## src/rtl/sdram_pkg.sv

```systemverilog
// Shared SDRAM controller package: refresh defaults and the debt-counter
// width helper used by the refresh scheduler and its interface.
package sdram_pkg;

  localparam int T_REF_INT_DEF    = 7800;
  localparam int MAX_POSTPONE_DEF = 8;

  // Bits needed to hold a debt value in 0..max_postpone.
  function automatic int debt_width(input int max_postpone);
    return $clog2(max_postpone + 1);
  endfunction

endpackage

```

## src/rtl/sdram_refresh_scheduler_if.sv

```systemverilog
// Refresh request/grant bundle between the refresh scheduler (master) and
// the main command FSM (slave).
//
// Handshake: ref_req is a level that stays high while at least one refresh
// is owed (or, with pull-in, may be issued early). The FSM answers with a
// single-cycle ref_grant pulse for each AUTO REFRESH it actually issues.
// A grant seen while ref_req is low is ignored. ref_urgent means the FSM
// must preempt traffic; ref_overflow is a sticky error flag.
interface sdram_refresh_scheduler_if #(
  parameter int MAX_POSTPONE = sdram_pkg::MAX_POSTPONE_DEF
);
  import sdram_pkg::*;

  localparam int DEBT_W = debt_width(MAX_POSTPONE);

  logic              ref_req;
  logic              ref_urgent;
  logic              ref_grant;
  logic [DEBT_W-1:0] debt_cnt;
  logic              ref_overflow;

  modport master (
    output ref_req,
    output ref_urgent,
    output debt_cnt,
    output ref_overflow,
    input  ref_grant
  );

  modport slave (
    input  ref_req,
    input  ref_urgent,
    input  debt_cnt,
    input  ref_overflow,
    output ref_grant
  );

endinterface

```

## src/rtl/sdram_interval_timer.sv

```systemverilog
// Free-running refresh interval counter. Counts 0..T_REF_INT-1 and emits a
// one-cycle tick on the last count, then wraps. clr holds it at zero.
module sdram_interval_timer #(
  parameter int T_REF_INT = sdram_pkg::T_REF_INT_DEF
) (
  input  logic clk,
  input  logic rst_n,
  input  logic clr,
  output logic tick
);

  localparam logic [31:0] LAST_CNT = 32'(T_REF_INT - 1);

  logic [31:0] cnt_q;
  logic [31:0] cnt_d;

  // No tick while cleared, so the first tick lands T_REF_INT cycles after clr drops.
  assign tick = !clr && (cnt_q == LAST_CNT);

  // Next count: clear, wrap on tick, otherwise advance.
  always_comb begin
    cnt_d = cnt_q + 32'd1;
    if (clr || tick) begin
      cnt_d = '0;
    end
  end

  // Counter register.
  always_ff @(posedge clk or negedge rst_n) begin
    if (!rst_n) begin
      cnt_q <= '0;
    end else begin
      cnt_q <= cnt_d;
    end
  end

endmodule

```

## src/rtl/sdram_refresh_scheduler.sv

```systemverilog
// SDRAM refresh scheduler. Tracks owed AUTO REFRESH commands as a saturating
// debt so the command FSM can postpone refreshes, raises ref_urgent near the
// limit and flags a sticky overflow if a tick arrives with the debt full.
// Optional macro REF_PULL_IN_EN lets the FSM issue up to MAX_PULLIN refreshes
// early while idle; later ticks then repay those instead of adding debt.
module sdram_refresh_scheduler
  import sdram_pkg::*;
#(
  parameter int T_REF_INT     = T_REF_INT_DEF,
  parameter int MAX_POSTPONE  = MAX_POSTPONE_DEF,
  parameter int URGENT_THRESH = 6,
  parameter int MAX_PULLIN    = 2
) (
  input  logic                       clk,
  input  logic                       rst_n,
  input  logic                       in_init,
  input  logic                       ctrl_idle,
  sdram_refresh_scheduler_if.master  rif
);

  localparam int                DEBT_W     = debt_width(MAX_POSTPONE);
  localparam logic [DEBT_W-1:0] DEBT_MAX   = DEBT_W'(MAX_POSTPONE);
  localparam logic [DEBT_W-1:0] DEBT_URGENT = DEBT_W'(URGENT_THRESH);

  logic              tick;
  logic [DEBT_W-1:0] debt_q;
  logic [DEBT_W-1:0] debt_d;
  logic              ref_overflow_q;
  logic              ref_overflow_d;
  logic              debt_req;
  logic              req;
  logic              grant_ok;

  sdram_interval_timer #(
    .T_REF_INT (T_REF_INT)
  ) u_timer (
    .clk   (clk),
    .rst_n (rst_n),
    .clr   (in_init),
    .tick  (tick)
  );

  assign debt_req = (debt_q != '0);

`ifdef REF_PULL_IN_EN
  localparam int              PULL_W   = $clog2(MAX_PULLIN + 1);
  localparam logic [PULL_W-1:0] PULL_MAX = PULL_W'(MAX_PULLIN);

  logic [PULL_W-1:0] pulled_q;
  logic [PULL_W-1:0] pulled_d;
  logic              pull_ok;

  // Early refresh is offered only with no debt, an idle FSM and pull-in room left.
  assign pull_ok = !debt_req && ctrl_idle && (pulled_q < PULL_MAX);
  assign req     = debt_req || pull_ok;
`else
  logic unused_ctrl_idle;
  assign unused_ctrl_idle = ctrl_idle;
  assign req              = debt_req;
`endif

  assign grant_ok = rif.ref_grant && req;

  // Debt / overflow (and pull-in credit) next state; a simultaneous tick and
  // grant cancel out.
  always_comb begin
    debt_d         = debt_q;
    ref_overflow_d = ref_overflow_q;
`ifdef REF_PULL_IN_EN
    pulled_d       = pulled_q;
`endif
    if (in_init) begin
      debt_d = '0;
`ifdef REF_PULL_IN_EN
      pulled_d = '0;
`endif
    end else if (tick && !grant_ok) begin
`ifdef REF_PULL_IN_EN
      if (pulled_q != '0) begin
        pulled_d = pulled_q - PULL_W'(1);
      end else
`endif
      if (debt_q == DEBT_MAX) begin
        ref_overflow_d = 1'b1;
      end else begin
        debt_d = debt_q + DEBT_W'(1);
      end
    end else if (grant_ok && !tick) begin
      if (debt_req) begin
        debt_d = debt_q - DEBT_W'(1);
      end
`ifdef REF_PULL_IN_EN
      else begin
        pulled_d = pulled_q + PULL_W'(1);
      end
`endif
    end
  end

  // State registers; overflow is cleared only by reset.
  always_ff @(posedge clk or negedge rst_n) begin
    if (!rst_n) begin
      debt_q         <= '0;
      ref_overflow_q <= 1'b0;
`ifdef REF_PULL_IN_EN
      pulled_q       <= '0;
`endif
    end else begin
      debt_q         <= debt_d;
      ref_overflow_q <= ref_overflow_d;
`ifdef REF_PULL_IN_EN
      pulled_q       <= pulled_d;
`endif
    end
  end

  assign rif.ref_req      = req;
  assign rif.ref_urgent   = (debt_q >= DEBT_URGENT);
  assign rif.debt_cnt     = debt_q;
  assign rif.ref_overflow = ref_overflow_q;

endmodule
```

## src/flat_wrapper.sv

```systemverilog
// flat-port wrapper written by rule: the top's interface ports become plain ports
module sdram_refresh_scheduler_flat import sdram_pkg::*;
#(
  parameter int T_REF_INT     = T_REF_INT_DEF,
  parameter int MAX_POSTPONE  = MAX_POSTPONE_DEF,
  parameter int URGENT_THRESH = 6,
  parameter int MAX_PULLIN    = 2
)
  (clk, rst_n, in_init, ctrl_idle, rif_ref_req, rif_ref_urgent, rif_debt_cnt, rif_ref_overflow, rif_ref_grant);
  sdram_refresh_scheduler_if #(.MAX_POSTPONE(MAX_POSTPONE)) rif_i ();
  input  logic clk;
  input  logic rst_n;
  input  logic in_init;
  input  logic ctrl_idle;
  output wire logic [$bits(rif_i.ref_req)-1:0] rif_ref_req;
  output wire logic [$bits(rif_i.ref_urgent)-1:0] rif_ref_urgent;
  output wire logic [$bits(rif_i.debt_cnt)-1:0] rif_debt_cnt;
  output wire logic [$bits(rif_i.ref_overflow)-1:0] rif_ref_overflow;
  input wire logic [$bits(rif_i.ref_grant)-1:0] rif_ref_grant;
  assign rif_ref_req = rif_i.ref_req;
  assign rif_ref_urgent = rif_i.ref_urgent;
  assign rif_debt_cnt = rif_i.debt_cnt;
  assign rif_ref_overflow = rif_i.ref_overflow;
  assign rif_i.ref_grant = rif_ref_grant;
  sdram_refresh_scheduler #(.T_REF_INT(T_REF_INT), .MAX_POSTPONE(MAX_POSTPONE), .URGENT_THRESH(URGENT_THRESH), .MAX_PULLIN(MAX_PULLIN)) u_core (.clk(clk), .rst_n(rst_n), .in_init(in_init), .ctrl_idle(ctrl_idle), .rif(rif_i));
endmodule
```

## config.mk

```make
export PLATFORM = ihp-sg13g2
export DESIGN_NAME = sdram_refresh_scheduler_flat
export DESIGN_NICKNAME = d
export VERILOG_FILES = /design/src/rtl/sdram_pkg.sv /design/src/rtl/sdram_refresh_scheduler_if.sv /design/src/rtl/sdram_interval_timer.sv /design/src/rtl/sdram_refresh_scheduler.sv /design/src/flat_wrapper.sv
export SDC_FILE = /design/constraint.sdc
export NUM_CORES = 1
export LEC_CHECK = 0
export ABC_AREA = 1
export BUFFER_PORTS_ARGS = -buffer_cell sg13g2_buf_2
export CELL_PAD_IN_SITES_DETAIL_PLACEMENT = 1
export CELL_PAD_IN_SITES_GLOBAL_PLACEMENT = 1
export CORE_UTILIZATION = 24
export CTS_BUF_LIST = sg13g2_buf_8
export CTS_CLUSTER_SIZE = 7
export DETAILED_ROUTE_END_ITERATION = 7
export PLACE_DENSITY = 0.46
export SYNTH_ARGS = -nofsm -noshare
export SYNTH_HDL_FRONTEND = slang
export SYNTH_HIERARCHICAL = 1
export SYNTH_SLANG_ARGS = --single-unit
```

## constraint.sdc

```tcl
create_clock -name clk -period 2.97 [get_ports clk]
set_input_delay 0.594 -clock clk [delete_from_list [all_inputs] [get_ports clk]]
set_output_delay 0.594 -clock clk [all_outputs]
set_load 0.03 [all_outputs]
```

==> results.tsv <==
metric	value	unit
Avg Vias per Cell	5.91	
drt pass-1 iters	4	
IO Pins	12	
Ys Warns	5	
vias in the first global route	1739	
cells after synthesis	225	
DRC Markers	0	
Yosys cell types	24	
worst setup path class	reg -> reg	
Area growth, synth to finish	11.1	%
ratio of cells with drive above 1 in the final layout	0.165	
vias	1508	
GRT Total Usage	0.0391	
Area contributors post-synth	dfrbpq_1, nor2_1, nor3_1, inv_1, nand2_1	
Power Density	338	mW/mm2
critical path data arrival time	2400	ps
largest net degree at the start of global routing	9	
WP buf/inv	0	
Netlist Area Pre-Place	0.00340	mm2
fin util	0.272	
Slew @ Worst Pin	250	ps
Achievable Freq	0.425	GHz
Multi-input gate area	0.00139	mm2
tap cell count	0	
Initial Utilization	0.245	
final period utilization	0.791	
CP Capture Type	register	
CTS tree	done	
xor and xnor area share after synthesis	0.00427	
post-synthesis net count	230	
nets	259	
Compound-Gate Fraction of Synth Area	0.0299	
max-fanout violation count	0	
GPL Wtd Cong	0.446	
top cell type's share of synthesized area	0.533	
die height	154	um
Die W	154	um
Final ANT Viol Nets	0	
Slowest-stage cell, CP	nand4_1	
DIE AREA	0.0237	mm2
PortBufs	10	
largest family of logic cells by synthesized area	simple AND/OR/NAND/NOR gates	
first-pass GRT wire length	10.4	mm
most used flip-flop cell after synthesis	dfrbpq_1	
max_slew headroom	0.900	
peak supply drop	0.00337	V
largest delay contributor family on the critical path	simple AND/OR/NAND/NOR gates	
CP required	3020	ps
max-slew violation count	0	
# rows	31	
sequential fraction of the synthesis area	0.533	
Wirelength per Cell	23.5	um
crit-path cells	nand3_1 > nor3_2 > nand4_1 > nor3_2 > nand4_1 > nor3_2 > nand4_1 > nor3_2 > nand3_1 > nand2b_2 > nor2b_2	
diode count	0	
clock latency on the worst-skew pair	170	ps
clk buf depth	2	
accumulated negative setup slack	0	ps
Core Footprint	0.0139	mm2
initial antenna violation count	0	
remaining global-route overflow	0	
CTS Sinks	37	
Seq cells post-synth	37	
number of CTS-inserted buffers	9	
total wire length	5.99	mm
hpwl dp	4.63	mm
kind of start point of the critical path	register	
register area	0.00181	mm2
Hold Crit Depth	1	
multiplexer area fraction after synthesis	0	
total power	1.28	mW
Clock Root Buffer	buf_8	
fin crit period	2350	ps
critical path depth	11	
max-cap violations	0	
Worst Hold Class	reg -> reg	
RSZ-0062 raised after global routing	false	
cts hold-fix bufs	0	
status	finished, final reports clean	
clk_skew	3.76	ps
syn avg cell area	15.1	um2
Starting DRT DRC Count	69	
H-tree levels	3	
FF-to-FF path depth	11	
most frequent CP cell	nor3_2	
CTS resizes	0	
most area-hungry cell type in the Yosys netlist	dfrbpq_1	
Hold Violations, Final	0	
Post-CTS Setup Repair Bufs	0	
Lkg Pwr	627	nW
clk slew on worst S/H paths	30	ps
FILL cells	1026	
CP Max Fanout	6	
worst stage delay on the critical path	260	ps
Setup Viol. Count Final	0	
simple-gate portion of the synthesized area	0.375	
## metrics by stage
stage	hold WS [ps]	worst slack, ps	area, um2	cells
floorplan	260	1100	3400	225
global route	322	224	3780	255
finish	288	620	3780	255
detailed placement	283	526	3550	243
CTS	292	512	3780	255
global placement	277	506	3550	243
## cell usage after synthesis, types with 2 or more instances
cell type,instances
a21oi_1,3
a21oi_2,2
and2_1,2
buf_1,2
dfrbpq_1,37
inv_1,31
inv_2,2
nand2_1,21
nand2_2,7
nand2b_1,3
nand3_1,14
nand4_1,5
nor2_1,41
nor2_2,3
nor2b_1,3
nor3_1,28
nor3_2,7
nor4_1,4
o21ai_1,5
## layout make-up
class | instances | area share
clock inverter | 3 | 0.00432
timing repair buffer | 20 | 0.0432
sequential | 37 | 0.480
inverter | 33 | 0.0485
multi-input combinational | 153 | 0.368
clock buffer | 9 | 0.0562
## layer usage
metal / vias to the layer above / GRT usage / wire [um]
Metal2: 680 / 0.0931 / 3110
Metal1: 821 / - / -
Metal3: 7 / 0.0662 / 2830
Metal5: - / 0 / 0
Metal4: 0 / 0 / 59
## worst reg2reg max path, delay by kind of cell, from the launching register on
family / cells / stage delay [ps]
and+or+nand+nor: 11 / 2010
DFF: 1 / 210
## path summary, 6_finish.rpt
kind                                               from                        to  slack (ps)
worst max-delay path            u_core/u_timer/cnt_q[0]  u_core/u_timer/cnt_q[31]         620
worst min-delay path            u_core/rif.ref_overflow   u_core/rif.ref_overflow         290
worst max register to register  u_core/u_timer/cnt_q[0]  u_core/u_timer/cnt_q[31]         620
worst min register to register  u_core/rif.ref_overflow   u_core/rif.ref_overflow         290
max in group asynchronous                         rst_n    u_core/rif.debt_cnt[3]        1840
min in group asynchronous                         rst_n  u_core/u_timer/cnt_q[14]         590
## registers in the layout (all words and copies together) (netlist names)
name / cells
u_core/u_timer/cnt_q: 32
u_core/rif.debt_cnt: 4
u_core/rif.ref_overflow: 1
## power by group
group          internal [mW]  total, mW  switching (mW)
logic                 0.0611      0.185           0.124
registers              0.708      0.723          0.0149
clock network          0.225      0.368           0.143
## cell usage in the layout, fill, tap and decap left out
cell / n
inv_2: 2
nor3_2: 7
nor2b_2: 1
or2_1: 1
buf_8: 9
inv_1: 34
nor4_1: 4
buf_1: 10
buf_2: 10
nand4_1: 5
a21oi_1: 3
a21oi_2: 2
nand3_1: 14
nor3_1: 28
nand3b_1: 1
and2_1: 2
nor2_1: 41
nand2b_1: 3
nand2_1: 21
nand2_2: 7
xnor2_1: 1
o21ai_1: 5
nand2b_2: 1
nor2_2: 3
nor2b_1: 3
dfrbpq_1: 37
## cell families after synthesis
| family | Yosys count |
|---|---|
| xor+xnor | 1 |
| buf+inv | 35 |
| compound gates | 10 |
| simple gates | 142 |
| flops | 37 |
No activity file was read; power rests on OpenSTA's default activity.
